File: src/rtl/mskaes_128bits_round_ctrl_pkg.sv
// Shared definitions for the masked AES-128 round controller: FSM encoding,
// round count, round-constant seed/reduction polynomial and counter sizing.
package mskaes_128bits_round_ctrl_pkg;

  typedef enum logic [1:0] {
    ST_IDLE  = 2'd0,
    ST_ROUND = 2'd1,
    ST_FINAL = 2'd2,
    ST_CLEAN = 2'd3
  } state_e;

  localparam int         NROUNDS   = 10;
  localparam logic [7:0] RCON_INIT = 8'h01;
  localparam logic [7:0] RCON_POLY = 8'h1B;

  // Bits needed for a down/up counter spanning 0..n-1 (never narrower than 1).
  function automatic int cnt_w(input int n);
    return (n <= 2) ? 1 : $clog2(n);
  endfunction

endpackage

File: src/rtl/mskaes_rcon_gen.sv
// AES key-schedule round constant register: loads 0x01, advances by xtime.
module mskaes_rcon_gen
  import mskaes_128bits_round_ctrl_pkg::*;
(
  input  logic       clk,
  input  logic       rst_n,
  input  logic       i_load,
  input  logic       i_adv,
  output logic [7:0] o_rcon
);

  logic [7:0] r_rcon;
  logic [7:0] w_xtime;

  // Multiply by x in GF(2^8), reducing by the AES polynomial on overflow.
  assign w_xtime = {r_rcon[6:0], 1'b0} ^ (r_rcon[7] ? RCON_POLY : 8'h00);

  always_ff @(posedge clk or negedge rst_n) begin
    if (!rst_n) begin
      r_rcon <= RCON_INIT;
    end else if (i_load) begin
      r_rcon <= RCON_INIT;
    end else if (i_adv) begin
      r_rcon <= w_xtime;
    end
  end

  assign o_rcon = r_rcon;

endmodule

File: src/rtl/mskaes_128bits_round_ctrl.sv
// Round sequencer for a masked AES-128 datapath: accepts a block, paces ten
// pipelined rounds, holds the result until taken, then zeroes the pipeline.
module mskaes_128bits_round_ctrl #(
  parameter int d       = 2,
  parameter int LATENCY = 4,
  parameter int NROUNDS = mskaes_128bits_round_ctrl_pkg::NROUNDS
) (
  input  logic       clk,
  input  logic       rst_n,
  input  logic       in_valid,
  output logic       in_ready,
  output logic       out_valid,
  input  logic       out_ready,
  output logic       sel_init,
  output logic       state_en,
  output logic       key_en,
  output logic       last_round,
  output logic       cleaning_on,
  output logic [7:0] rcon,
  output logic       busy
);

  import mskaes_128bits_round_ctrl_pkg::*;

  // Share count only matters to the datapath; reject nonsensical builds early.
  if (d < 1 || LATENCY < 1 || LATENCY > 15 || NROUNDS != 10) begin : g_bad_param
    $error("mskaes_128bits_round_ctrl: illegal parameter set");
  end

  localparam int                 LAT_W    = cnt_w(LATENCY);
  localparam int                 RND_W    = cnt_w(NROUNDS + 1);
  localparam logic [LAT_W-1:0]   LAT_MAX  = LAT_W'(LATENCY - 1);
  localparam logic [RND_W-1:0]   RND_LAST = RND_W'(NROUNDS - 1);

  state_e           r_state;
  state_e           w_state_nxt;
  logic [LAT_W-1:0] r_lat_cnt;
  logic [RND_W-1:0] r_round_cnt;
  logic             w_lat_zero;
  logic             w_is_last;
  logic             w_rcon_load;
  logic             w_rcon_adv;
  logic             w_en;

  assign w_lat_zero = (r_lat_cnt == '0);
  assign w_is_last  = (r_round_cnt == RND_LAST);

  always_ff @(posedge clk or negedge rst_n) begin
    if (!rst_n) begin
      r_state <= ST_IDLE;
    end else begin
      r_state <= w_state_nxt;
    end
  end

  always_comb begin
    w_state_nxt = r_state;
    unique case (r_state)
      ST_IDLE:  if (in_valid)               w_state_nxt = ST_ROUND;
      ST_ROUND: if (w_lat_zero && w_is_last) w_state_nxt = ST_FINAL;
      ST_FINAL: if (out_ready)              w_state_nxt = ST_CLEAN;
      ST_CLEAN: if (w_lat_zero)             w_state_nxt = ST_IDLE;
      default:                              w_state_nxt = ST_IDLE;
    endcase
  end

  // lat_cnt paces both the round pipeline and the cleaning sweep.
  always_ff @(posedge clk or negedge rst_n) begin
    if (!rst_n) begin
      r_lat_cnt   <= '0;
      r_round_cnt <= '0;
    end else begin
      unique case (r_state)
        ST_IDLE: begin
          if (in_valid) begin
            r_lat_cnt   <= LAT_MAX;
            r_round_cnt <= '0;
          end
        end
        ST_ROUND: begin
          if (w_lat_zero) begin
            r_lat_cnt   <= LAT_MAX;
            r_round_cnt <= r_round_cnt + 1'b1;
          end else begin
            r_lat_cnt <= r_lat_cnt - 1'b1;
          end
        end
        ST_FINAL: begin
          if (out_ready) r_lat_cnt <= LAT_MAX;
        end
        ST_CLEAN: begin
          if (!w_lat_zero) r_lat_cnt <= r_lat_cnt - 1'b1;
        end
        default: r_lat_cnt <= '0;
      endcase
    end
  end

  always_comb begin
    in_ready    = 1'b0;
    out_valid   = 1'b0;
    sel_init    = 1'b0;
    w_en        = 1'b0;
    last_round  = 1'b0;
    cleaning_on = 1'b0;
    busy        = 1'b1;
    w_rcon_load = 1'b0;
    w_rcon_adv  = 1'b0;
    unique case (r_state)
      ST_IDLE: begin
        busy        = 1'b0;
        in_ready    = 1'b1;
        sel_init    = in_valid;
        w_en        = in_valid;
        w_rcon_load = in_valid;
      end
      ST_ROUND: begin
        last_round = w_is_last;
        w_en       = w_lat_zero;
        // rcon stays on the final constant once the last round has been issued.
        w_rcon_adv = w_lat_zero && !w_is_last;
      end
      ST_FINAL: begin
        out_valid = 1'b1;
      end
      ST_CLEAN: begin
        cleaning_on = 1'b1;
        w_en        = w_lat_zero;
      end
      default: busy = 1'b0;
    endcase
  end

  assign state_en = w_en;
  assign key_en   = w_en;

  mskaes_rcon_gen u_rcon_gen (
    .clk    (clk),
    .rst_n  (rst_n),
    .i_load (w_rcon_load),
    .i_adv  (w_rcon_adv),
    .o_rcon (rcon)
  );

endmodule

File: config.mk
export PLATFORM = asap7
export DESIGN_NAME = mskaes_128bits_round_ctrl
export DESIGN_NICKNAME = d
export VERILOG_FILES = /design/src/rtl/mskaes_128bits_round_ctrl_pkg.sv /design/src/rtl/mskaes_rcon_gen.sv /design/src/rtl/mskaes_128bits_round_ctrl.sv
export SDC_FILE = /design/constraint.sdc
export NUM_CORES = 1
export LEC_CHECK = 0
export BUFFER_PORTS_ARGS = -buffer_cell BUFx4_ASAP7_75t_R
export CAP_MARGIN = 20
export CORE_MARGIN = 1.2
export CORE_UTILIZATION = 50
export CORNER = BC
export DETAILED_ROUTE_END_ITERATION = 10
export GPL_TIMING_DRIVEN = 0
export HOLD_SLACK_MARGIN = 8.0
export PLACE_DENSITY = 0.75
export RECOVER_POWER = 50
export SYNTH_ARGS = -nofsm -noshare
export SYNTH_HDL_FRONTEND = slang
export SYNTH_SLANG_ARGS = --single-unit
File: constraint.sdc
# times in ps, capacitances in fF
create_clock -name clk -period 330 [get_ports clk]
set_input_delay 66 -clock clk [delete_from_list [all_inputs] [get_ports clk]]
set_output_delay 66 -clock clk [all_outputs]
set_load 10 [all_outputs]
Yosys cells after proc, flatten, opt, wreduce, memory -nomap -nowiden
Index checks and enable logic that the tools add are counted.
- bits in registers: 16
- bits in latches: 0
- memory bits (writable): 0
- ROM bits: 0
- input port bits: 4
- output and inout bits: 16
- memories: 0
- add/sub/neg operators: 2
- multipliers: 0
- div/mod/pow operators: 0
- $lt $le $gt $ge: 0
- equality and inequality tests: 10
- shifts and indexed selects: 0
- mux-type cells: 23
- bitwise logic cells: 1
- reductions and logical operators: 11
- operator list (operator ; number):
    2-to-1 mux 8 bit ; 2
    one-hot mux 2 bit (4 select lines) ; 2
    2-to-1 mux 2 bit ; 7
    inequality test 2 bit (second input constant) ; 6
    2-to-1 mux 4 bit ; 2
    one-hot mux 4 bit (2 select lines) ; 1
    XOR 8 bit ; 1
    2-to-1 mux 1 bit ; 7
    AND reduction 3 bit ; 2
    2-to-1 mux 5 bit ; 1
    adder 4 x 1 -> 4 bit (second input constant) ; 1
    == test 2 bit (second input constant) ; 2
    == test 4 bit (second input constant) ; 1
    zero test 2 bit ; 2
    AND reduction 4 bit ; 1
    nonzero test 2 bit ; 2
    == test 2 x 1 -> 1 bit (second input constant) ; 1
    logical AND 1 bit ; 2
    one-hot mux 1 bit (2 select lines) ; 1
    OR reduction 2 bit ; 1
    subtractor 2 x 1 -> 2 bit (second input constant) ; 1
    zero test 1 bit ; 1

Logic depth before layout (Yosys ltp)
Gate-level depths: netlist (run 1).
- word-level depth: 6
- mapped depth: 5
- depth with buffers taken out: 4

Modules after synthesis
From an unflattened synthesis (run 1), not the netlist that was laid out.
- cell total of the unflattened synthesis: 99
- area, all modules: 13.822 µm²
- by module, submodules not included (module ; instances ; cells each ; area each (µm²) ; sequential area each (µm²)):
    mskaes_128bits_round_ctrl ; 1 ; 59 ; 7.946 ; 3.033
    mskaes_rcon_gen ; 1 ; 40 ; 5.876 ; 3.033

Worst setup path before layout (run 1)
No wires, ideal clock.
- kind: input port to output port
- start point: input in_valid
- end point: output state_en
- arrival time: 194.6 ps
- required time: 264.0 ps
- path slack: 69.4 ps
- cell stages on the path: 4
- buffers on the path: 2
- path through: AND3x4 > BUFx3 > AO21x1 > BUFx2
- word-level cells in the longest chain between the ends: 1
- ends and longest elaborated chain (item ; RTL line ; source):
    from (decl) ; mskaes_128bits_round_ctrl.sv:10 ; input logic in_valid,
    one-hot mux 1 bit (2 select lines) ; mskaes_128bits_round_ctrl.sv:109 ; unique case (r_state)
    to (decl) ; mskaes_128bits_round_ctrl.sv:15 ; output logic state_en,
Every way passes these cells.

Worst setup path after layout (run 1)
- start point: register r_state[0]
- end point: output state_en
- word-level cells in the longest chain between the ends: 3
- elaborated cells between the ends (all ways): 5
- those cells by class: 2 x eq/ne; 1 x mux; 2 x reduce/logical
- ends and longest elaborated chain (item ; RTL line ; source):
    from (decl) ; mskaes_128bits_round_ctrl.sv:35 ; state_e r_state;
    from (signal assigned) ; mskaes_128bits_round_ctrl.sv:52 ; r_state <= w_state_nxt;
    == test 2 bit / == test 2 x 1 -> 1 bit (equally long branches) ; mskaes_128bits_round_ctrl.sv:109 ;
    OR reduction 2 bit (no source line) ; n/a ;
    one-hot mux 1 bit (2 select lines) * ; mskaes_128bits_round_ctrl.sv:109 ;
Mark *: on every way between the ends. The rest lies on a longest branch, timed or not.

==> results_dict.tcl, run 1 <==
set metrics [dict create \
    status "completed" \
    place_congestion 0.460 \
    cp_cell_sequence "BUFx2 > AND3x1 > BUFx3 > AO21x1 > BUFx2 > BUFx4" \
    clockBufferDepth 2 \
    fin_tns_setup_ps 0 \
    port-buffer-count 19 \
    start_util 0.541 \
    synth.most_common_cell "DFFASRHQNx1" \
    period_share 0.845 \
    ir_worst_vdd_uv 13900 \
    critPathKind "flip-flop to output port" \
    grt_pass1_vias 968 \
    crit_path_max_incr_delay_ps 41 \
    relSlewSlack 0.787 \
    yosys_warnings 1 \
    drive_above_1_share 0.406 \
    synth_cell_type_count 32 \
    place_hpwl_um 193 \
    core_area_um2 27.7 \
    yosysSeqAreaShare 0.405 \
    critical_path.most_common_cell "BUFx2" \
    syn_inst 106 \
    yosys-top-cells-count "DFFASRHQNx1 (16), INVx1 (13), AO21x1 (8), NOR2x1 (8)" \
    synth_flop_cell "DFFASRHQNx1" \
    cp_top_family "buffers and inverters" \
    fp.dieH_um 7.88 \
    cp-start-kind "flip-flop" \
    dr_wl_m3_um 119 \
    postRouteAntennaNets 0 \
    yosysTopAreaCellShare 0.405 \
    drtIter0Drc 37 \
    rsz0062_at_grt "no" \
    power.density_nw_per_um2 36400 \
    crit_buf_inv 4 \
    hp-class "input pin to async pin" \
    cts_htree_levels 1 \
    cts_made_buffers 3 \
    ys_seq_elements 16 \
    clkTransAtPathRegs_ps 20 \
    synth_area_um2 15.0 \
    hold_viol 0 \
    min_period_ps 279 \
    dr_wl_m4_um 16 \
    rows 19 \
    die_area_um2 62.0 \
    cts_tree "done" \
    slew_violations 0 \
    area_delta_synth_final_pct 23.9 \
    fin_nets 149 \
    drt-m2-wl_um 112 \
    cp.required_ps 264 \
    fmax_mhz 3580 \
    synth_area_leader_cell "DFFASRHQNx1" \
    cts-root-buf "BUFx2" \
    clock_skew_ps 2.42 \
    clock-sinks 16 \
    track_usage 0.0561 \
    n_fill_cell 150 \
    drt_pass1_iterations 2 \
    tightest_slew_ps 68.1 \
    drt_wl_total_um 259 \
    leakage_nw 9.75 \
    cts_resized 0 \
    cp_slowest_cell "DFFASRHQNx1" \
    ys_async_sr_fraction 1.00 \
    die_w_um 7.88 \
    grt_pass1_wl_um 439 \
    clk_latency_ps 32 \
    route.detailed.drc 0 \
    postCtsSetupBuffers 0 \
    drv_cap 0 \
    postCtsHoldBufs 0 \
    worstSetupEndpointType "output port" \
    hold_slack_ps 37.5 \
    syn_avg_cell_area_um2 0.141 \
    ioPinCount 20 \
    viasPerCell 5.80 \
    grt_max_degree 17 \
    crit_fanout 10 \
    grt_overflow 0 \
    vias 1049 \
    setup_violations 0 \
    fin_util 0.671 \
    diodes 0 \
    crit_arrival_ps 213 \
    synth_area_leaders "DFFASRHQNx1 (40%), AND4x2 (5.4%), AOI21x1 (5.4%), AO21x1 (4.7%), NOR2x1 (4.7%)" \
    wl_per_cell_um 1.43 \
]
==> routing by layer <==
metal / up-vias / share of wire / track usage
M6: 0 / 0 / 0
M5: 0 / 0.039 / 0.0226
M4: 16 / 0.062 / 0.0145
M1: 412 / - / -
M3: 47 / 0.46 / 0.100
M2: 574 / 0.43 / 0.139
M7: - / 0 / 0
==> logic make-up after synthesis <==
group                     count (synthesis)  synth area share
other                                     1           0.00292
xor gates and xnor gates                  3            0.0321
buffers and inverters                    22            0.0963
DFF                                      16             0.405
and+or+nand+nor                          39             0.271
AOI/OAI and AO/OA                        25             0.193
==> final timing paths <==
path	start	endpoint	slack, ps	cells past startpoint
max	r_state[0]$_DFFE_PN0P_	state_en	51	6
min	rst_n	r_round_cnt[0]$_DFFE_PN0P_	38	1
max reg2reg	r_state[0]$_DFFE_PN0P_	u_rcon_gen.o_rcon[1]$_DFFE_PN0P_	157	5
min reg2reg	r_round_cnt[1]$_DFFE_PN0P_	r_round_cnt[1]$_DFFE_PN0P_	47	1
max in group asynchronous	rst_n	u_rcon_gen.o_rcon[0]$_DFFE_PN1P_	264	1
min in group clk	r_round_cnt[1]$_DFFE_PN0P_	r_round_cnt[1]$_DFFE_PN0P_	47	1
==> registers in the layout (all words and copies together) (netlist names) <==
register           flops
r_lat_cnt              2
r_round_cnt            4
r_state                2
u_rcon_gen.o_rcon      8
==> layout by cell type, fill, tap and decap left out, types with 2 or more instances in the layout <==
| cell type | n |
|---|---|
| TIEHIx1 | 16 |
| OR2x2 | 4 |
| OR4x1 | 2 |
| OR3x1 | 2 |
| XOR2x2 | 3 |
| NOR2x1 | 8 |
| AND4x2 | 7 |
| NAND3x1 | 2 |
| INVx2 | 2 |
| AND2x2 | 5 |
| BUFx4 | 18 |
| DFFASRHQNx1 | 16 |
| AOI21x1 | 7 |
| OA21x2 | 4 |
| INVx1 | 13 |
| AO21x1 | 8 |
| NAND2x1 | 4 |
| AND3x1 | 2 |
| BUFx2 | 9 |
==> report_power, final <==
group | switching [W] | total [W] | internal, W
combinational | 0.000274 | 0.000477 | 0.000203
clock | 0.0000216 | 0.0000340 | 0.0000124
sequential | 0.0000392 | 0.000166 | 0.000127
==> metrics by stage <==
| step | total power [W] | area (um^2) | setup WS [ps] | std cells |
|---|---|---|---|---|
| global placement | 0.000652 | 18.7 | 76.5 | 178 |
| finish | 0.000677 | 18.6 | 51.0 | 181 |
| floorplan | 0.000568 | 15.6 | 69.4 | 121 |
| CTS | 0.000688 | 18.9 | 62.6 | 181 |
| global route | 0.000703 | 18.6 | 42.0 | 181 |
| detailed placement | 0.000655 | 18.7 | 75.5 | 178 |
==> layout make-up <==
class,instances,area [um^2],area share
plain buffers,6,0.452,0.0243
flip-flops and latches,16,6.07,0.327
inverters,16,0.802,0.0432
well taps,38,1.11,0.0597
repair buffers,19,1.91,0.103
multi-input cells,67,7.32,0.394
tie cells,16,0.700,0.0377
clock buffers,3,0.219,0.0118
No activity file was read; power rests on OpenSTA's default activity.
==> inputs of run 2 (changes only) <==
--- a/config.mk
+++ b/config.mk
@@ -5,6 +5,7 @@
 export SDC_FILE = /design/constraint.sdc
 export NUM_CORES = 1
 export LEC_CHECK = 0
+export ABC_AREA = 1
 export BUFFER_PORTS_ARGS = -buffer_cell BUFx4_ASAP7_75t_R
 export CAP_MARGIN = 20
 export CORE_MARGIN = 1.2
@@ -13,7 +14,7 @@
 export DETAILED_ROUTE_END_ITERATION = 10
 export GPL_TIMING_DRIVEN = 0
 export HOLD_SLACK_MARGIN = 8.0
-export PLACE_DENSITY = 0.75
+export PLACE_DENSITY = 0.77
 export RECOVER_POWER = 50
 export SYNTH_ARGS = -nofsm -noshare
 export SYNTH_HDL_FRONTEND = slang
==> constraint.sdc (replaced) <==
# times in ps, capacitances in fF
create_clock -name clk -period 240 [get_ports clk]
set_input_delay 48 -clock clk [delete_from_list [all_inputs] [get_ports clk]]
set_output_delay 48 -clock clk [all_outputs]
set_load 10 [all_outputs]
==> run 2 against run 1 <==
  * Clock skew is 0.062 ps higher
  * Routed wire length is 12% higher
  * Largest power group unchanged
  * Critical path type unchanged
  * Clock power is 100% higher
  * Global-route usage is 0.084 points higher
  * Count of clock-buffer cells in the layout is 1 higher
  * Combinational power is 30% higher
==> results_dict.tcl, run 2 <==
set metrics [dict create \
    ys_seq_elements 16 \
    synth_area_um2 16.9 \
    clockBufferDepth 2 \
    synth_area_leaders "DFFASRHQNx1 (36%), NAND2x1 (11%), OAI21x1 (9.7%), NOR2x1 (8.3%), NAND3x1 (7.6%)" \
    dp.cells 199 \
    ys_async_sr_fraction 1.00 \
    place_hpwl_um 229 \
    track_usage 0.0569 \
    power_frac_comb 0.691 \
    cts_tree "done" \
    drt_wl_total_um 291 \
    synth.most_common_cell "NAND2x1" \
    n_fill_cell 184 \
    drt-m2-wl_um 110 \
    largest_register_ff_count 8 \
    seqPwrFrac 0.233 \
    yosysTopAreaCellShare 0.359 \
    crit_fanout 6 \
    cp.required_ps 192 \
    grt_pass1_vias 1111 \
    rsz0062_at_grt "no" \
    relSlewSlack 0.821 \
    fp.dieH_um 8.21 \
    clk_latency_ps 33 \
    rows 20 \
    yosys-top-cells-count "NAND2x1 (22), INVx1 (19), DFFASRHQNx1 (16), NOR2x1 (16), OAI21x1 (14)" \
    clock-sinks 16 \
    slew_violations 0 \
    fin_tns_setup_ps 0 \
    syn_inst 125 \
    start_util 0.547 \
    final_cell_mix "NAND2x1 (22), INVx1 (20), NOR2x1 (16), DFFASRHQNx1 (16), TIEHIx1 (16)" \
    diodes 0 \
    pwr-share-clk 0.076 \
    min_period_ps 234 \
    fmax_mhz 4270 \
    placed_cell_area_um2 20.7 \
    vias 1107 \
    swShare 0.543 \
    switchingPower_w 0.000489 \
    yosys_warnings 1 \
    die_w_um 8.21 \
    drt_pass1_iterations 2 \
    synth_area_leader_cell "DFFASRHQNx1" \
    hp-class "input pin to async pin" \
    grt_max_degree 17 \
    wl_per_cell_um 1.41 \
    dr_wl_m4_um 16 \
    route.detailed.drc 0 \
    place_congestion 0.487 \
    cts_resized 0 \
    tightest_slew_ps 57.3 \
    final_common_cell "NAND2x1" \
    postRouteAntennaNets 0 \
    worstSetupEndpointType "output port" \
    grt_pass1_wl_um 498 \
    cts_htree_levels 1 \
    drtIter0Drc 31 \
    core_area_um2 30.9 \
    critPathKind "flip-flop to output port" \
    dr_wl_m3_um 152 \
    cts_made_buffers 3 \
    grt_overflow 0 \
    stdcell_area_um2 21.3 \
    cts-root-buf "BUFx2" \
    clock_skew_ps 2.48 \
    port-buffer-count 19 \
    crit_arrival_ps 186 \
    intPower_w 0.000412 \
    drive_above_1_share 0.269 \
    hold_viol 0 \
    synth_flop_cell "DFFASRHQNx1" \
    yosysSeqAreaShare 0.359 \
    leakage_nw 11.3 \
    r2r_slack_ps 39 \
    status "completed" \
    ioPinCount 20 \
    die_area_um2 67.5 \
    synth_cell_type_count 19 \
    syn_avg_cell_area_um2 0.135 \
    final_cells 207 \
    fin_nets 172 \
    power.density_nw_per_um2 42300 \
    area_delta_synth_final_pct 26.0 \
    clkTransAtPathRegs_ps 21 \
    period_share 0.976 \
    viasPerCell 5.35 \
    drv_cap 0 \
    postCtsHoldBufs 0 \
    ir_worst_vdd_uv 19400 \
    cp-start-kind "flip-flop" \
    setup_violations 0 \
]
run 2: cell count changes after synthesis, moves of 5 or more:
cell	previous run	this run
AND2x2	5	0
NAND3x1	2	8
NOR2x1	8	16
INVx1	13	19
OAI21x1	1	14
NAND2x2	0	6
AND4x2	7	0
NAND2x1	4	22
run 2: path summary, 6_finish.rpt:
kind,startpoint,endpoint,cells past startpoint
worst max-delay path,r_state[1]$_DFFE_PN0P_,state_en,6
worst min-delay path,rst_n,r_round_cnt[2]$_DFFE_PN0P_,1
worst max register to register,r_round_cnt[2]$_DFFE_PN0P_,u_rcon_gen.o_rcon[2]$_DFFE_PN0P_,7
worst min register to register,u_rcon_gen.o_rcon[4]$_DFFE_PN0P_,u_rcon_gen.o_rcon[4]$_DFFE_PN0P_,1
max in group asynchronous,rst_n,u_rcon_gen.o_rcon[0]$_DFFE_PN1P_,1
min in group clk,u_rcon_gen.o_rcon[4]$_DFFE_PN0P_,u_rcon_gen.o_rcon[4]$_DFFE_PN0P_,1
run 2: cell families after synthesis:
logic type      count (synthesis)  synth area share
compound gates                 24             0.159
xor+xnor                        3            0.0285
buf+inv                        25            0.0915
flops                          16             0.359
other cells                     1           0.00259
simple gates                   56             0.360
run 2: area by class of cell:
type,instances,area [um^2],area share
buffer,3,0.496,0.0233
clock buffer,4,0.394,0.0185
inverter,22,1.05,0.0493
multi-input combinational,83,9.26,0.435
sequential,16,6.07,0.285
tap,40,1.17,0.0548
tie,16,0.700,0.0329
timing repair buffer,23,2.16,0.101
run 2: layer usage:
metal	global-route usage	vias to the layer above	share of wire
M4	0.0207	16	0.055
M3	0.122	35	0.52
M6	0	0	0
M5	0.0202	0	0.038
M2	0.114	607	0.38
M7	0	-	0
M1	-	449	-
run 2: worst max-delay path: stages, from the launching register on:
cell and delay, ps:
DFFASRHQNx1 51, BUFx12f 19, NAND2x2 14, NOR2x2 10
AO21x2 20, BUFx3 12, BUFx4 24
run 2: repair_timing:
action	in CTS	in global routing
setup buffers	2	2
endpoints found under the hold margin	0	0
endpoints found under the setup margin	2	1
pin swaps	2	0
run 2: stage by stage:
step	setup WS (ps)	hold slack [ps]	power, W	util
3_5_place_dp	34.6	38.7	0.000833	0.669
5_1_grt	0.678	17.9	0.000933	0.689
6_report	5.83	17.8	0.000900	0.689
4_1_cts	1.10	16.2	0.000903	0.688
2_1_floorplan	2.48	22.2	0.000725	-
3_3_place_gp	36.2	38.2	0.000827	0.669
run 2: power by group through the flow:
stage	clock network [W]	registers, W	logic, W
final	0.0000685	0.000210	0.000622
after global routing	0.0000725	0.000214	0.000646
after CTS	0.0000696	0.000217	0.000616
after detailed placement	0	0.000221	0.000613
after global placement	0	0.000219	0.000607
after floorplan	0	0.000215	0.000511
==> inputs of run 3 (changes only) <==
--- a/config.mk
+++ b/config.mk
@@ -9,12 +9,12 @@
 export BUFFER_PORTS_ARGS = -buffer_cell BUFx4_ASAP7_75t_R
 export CAP_MARGIN = 20
 export CORE_MARGIN = 1.2
-export CORE_UTILIZATION = 50
+export CORE_UTILIZATION = 51
 export CORNER = BC
 export DETAILED_ROUTE_END_ITERATION = 10
 export GPL_TIMING_DRIVEN = 0
 export HOLD_SLACK_MARGIN = 8.0
-export PLACE_DENSITY = 0.77
+export PLACE_DENSITY = 0.78
 export RECOVER_POWER = 50
 export SYNTH_ARGS = -nofsm -noshare
 export SYNTH_HDL_FRONTEND = slang
==> run 3 against run 2 <==
  * Count of clock-buffer cells in the layout did not move
  * Flip-flop and latch count did not move
  * First-iteration DRC count fell by 65%
  * Hold slack improved by 0.65 ps
  * Fmax rose by 0.30%
  * Final area rose by 0.48%
  * Critical path depth did not move
  * Via count rose by 1.5%
  * Total power rose by 0.64%
  * Largest cell class unchanged
  * Largest power group unchanged
==> results_dict.tcl, run 3 (synthesized netlist as in run 2, its figures left out) <==
set metrics [dict create \
    route.detailed.drc 0 \
    start_util 0.552 \
    vias 1124 \
    dr_wl_m3_um 142 \
    switchingPower_w 0.000490 \
    swShare 0.541 \
    fmax_mhz 4280 \
    ioPinCount 20 \
    relSlewSlack 0.828 \
    stdcell_area_um2 21.4 \
    final_common_cell "NAND2x1" \
    postCtsHoldBufs 0 \
    drv_cap 0 \
    grt_overflow 0 \
    viasPerCell 5.40 \
    placed_cell_area_um2 20.7 \
    setup_violations 0 \
    leakage_nw 11.4 \
    crit_arrival_ps 185 \
    intPower_w 0.000416 \
    rows 20 \
    seqCellArea_um2 6.07 \
    rsz0062_at_grt "no" \
    fin_nets 173 \
    clockBufferDepth 2 \
    cp_top_family "buffers and inverters" \
    pwr-share-clk 0.075 \
    clock_skew_ps 1.94 \
    die_w_um 8.16 \
    slew_violations 0 \
    grt_max_degree 17 \
    dr_wl_m4_um 20 \
    cts_tree "done" \
    dp_slack_ps 35.8 \
    wl_per_cell_um 1.34 \
    track_usage 0.0548 \
    fp.dieH_um 8.16 \
    grt_pass1_wl_um 484 \
    crit_path_max_incr_delay_ps 50 \
    clock-sinks 16 \
    cts-root-buf "BUFx2" \
    setup_ws_ps 6.53 \
    drtIter0Drc 11 \
    fin_tns_setup_ps 0 \
    n_fill_cell 183 \
    cp_slowest_cell "DFFASRHQNx1" \
    min_period_ps 233 \
    final_cells 208 \
    drive_above_1_share 0.280 \
    die_area_um2 66.5 \
    multi_input_area_um2 9.26 \
    postRouteAntennaNets 0 \
    final_cell_mix "NAND2x1 (22), INVx1 (19), NOR2x1 (16), DFFASRHQNx1 (16), TIEHIx1 (16)" \
    cts_htree_levels 1 \
    drt-m2-wl_um 103 \
    r2r_cells 7 \
    clk_latency_ps 32 \
    seqPwrFrac 0.233 \
    status "completed" \
    crit_buf_inv 3 \
    clkTransAtPathRegs_ps 21 \
    path_depth 6 \
    hp-class "input pin to async pin" \
    cp_cell_sequence "BUFx12f > NAND2x2 > NOR2x2 > AO21x2 > BUFx3 > BUFx4" \
    core_area_um2 30.6 \
    power.density_nw_per_um2 42400 \
    power_frac_comb 0.692 \
    hold_viol 0 \
    port-buffer-count 19 \
    hold_slack_ps 18.4 \
    drt_wl_total_um 278 \
    cp.required_ps 192 \
    cp-start-kind "flip-flop" \
    largest_register_ff_count 8 \
    ir_worst_vdd_uv 22700 \
    cts_made_buffers 3 \
    area_delta_synth_final_pct 26.6 \
    place_congestion 0.477 \
    period_share 0.973 \
    drt_pass1_iterations 2 \
    grt_pass1_vias 1152 \
    crit_fanout 6 \
    tightest_slew_ps 54.9 \
    dp.cells 199 \
    critPathKind "flip-flop to output port" \
    diodes 0 \
    worstSetupEndpointType "output port" \
    place_hpwl_um 219 \
]
## run 3: cell types whose count changed in the layout (fill, tap and decap cells not counted)
cell / change
INVx2: +1
BUFx3: +1
INVx1: -1
## run 3: per-stage QoR
step	utilization	total power [W]
4_1_cts	0.697	0.000908
2_1_floorplan	-	0.000725
3_5_place_dp	0.676	0.000832
5_1_grt	0.699	0.000939
3_3_place_gp	0.676	0.000826
6_report	0.699	0.000906
## run 3: per-layer routing
layer,share of wire,up-vias,global-route usage
M7,0,-,0
M3,0.51,55,0.113
M1,-,451,-
M2,0.37,601,0.115
M6,0,0,0
M5,0.040,0,0.0212
M4,0.072,17,0.0177
## run 3: worst reg2reg max path: cells and delay by family (launching register included)
family / cells / stage delay, ps
DFF: 1 / 52
buffers and inverters: 2 / 49
and+or+nand+nor: 4 / 67
AOI/OAI and AO/OA: 1 / 12
## run 3: final cells by class
class	count	share of cell area
multi-input combinational	83	0.433
sequential	16	0.284
timing repair buffer	24	0.105
tap	40	0.0545
inverter	22	0.0498
tie	16	0.0327
buffer	3	0.0232
clock buffer	4	0.0184
## run 3: final timing paths
path,from,end,slack (ps)
max in group asynchronous,rst_n,u_rcon_gen.o_rcon[0]$_DFFE_PN1P_,192
worst max-delay path,r_state[1]$_DFFE_PN0P_,state_en,7
min in group clk,u_rcon_gen.o_rcon[4]$_DFFE_PN0P_,u_rcon_gen.o_rcon[4]$_DFFE_PN0P_,38
worst max register to register,r_round_cnt[1]$_DFFE_PN0P_,u_rcon_gen.o_rcon[6]$_DFFE_PN0P_,47
worst min-delay path,rst_n,r_lat_cnt[0]$_DFFE_PN0P_,18
worst min register to register,u_rcon_gen.o_rcon[4]$_DFFE_PN0P_,u_rcon_gen.o_rcon[4]$_DFFE_PN0P_,38
## run 3: timing repair
| action | in CTS | in global routing |
|---|---|---|
| setup endpoints to repair | 2 | 1 |
| gates resized for setup | 0 | 0 |
| pin swaps | 2 | 0 |
| hold endpoints to repair | 0 | 0 |
| setup buffers | 3 | 2 |
## run 3: power groups by stage
stage | Combinational, W | Clock (W) | Sequential, W
6_report | 0.000627 | 0.0000683 | 0.000211
5_1_grt | 0.000653 | 0.0000714 | 0.000215
4_1_cts | 0.000625 | 0.0000696 | 0.000213
3_5_place_dp | 0.000612 | 0 | 0.000220
3_3_place_gp | 0.000607 | 0 | 0.000219
2_1_floorplan | 0.000511 | 0 | 0.000215
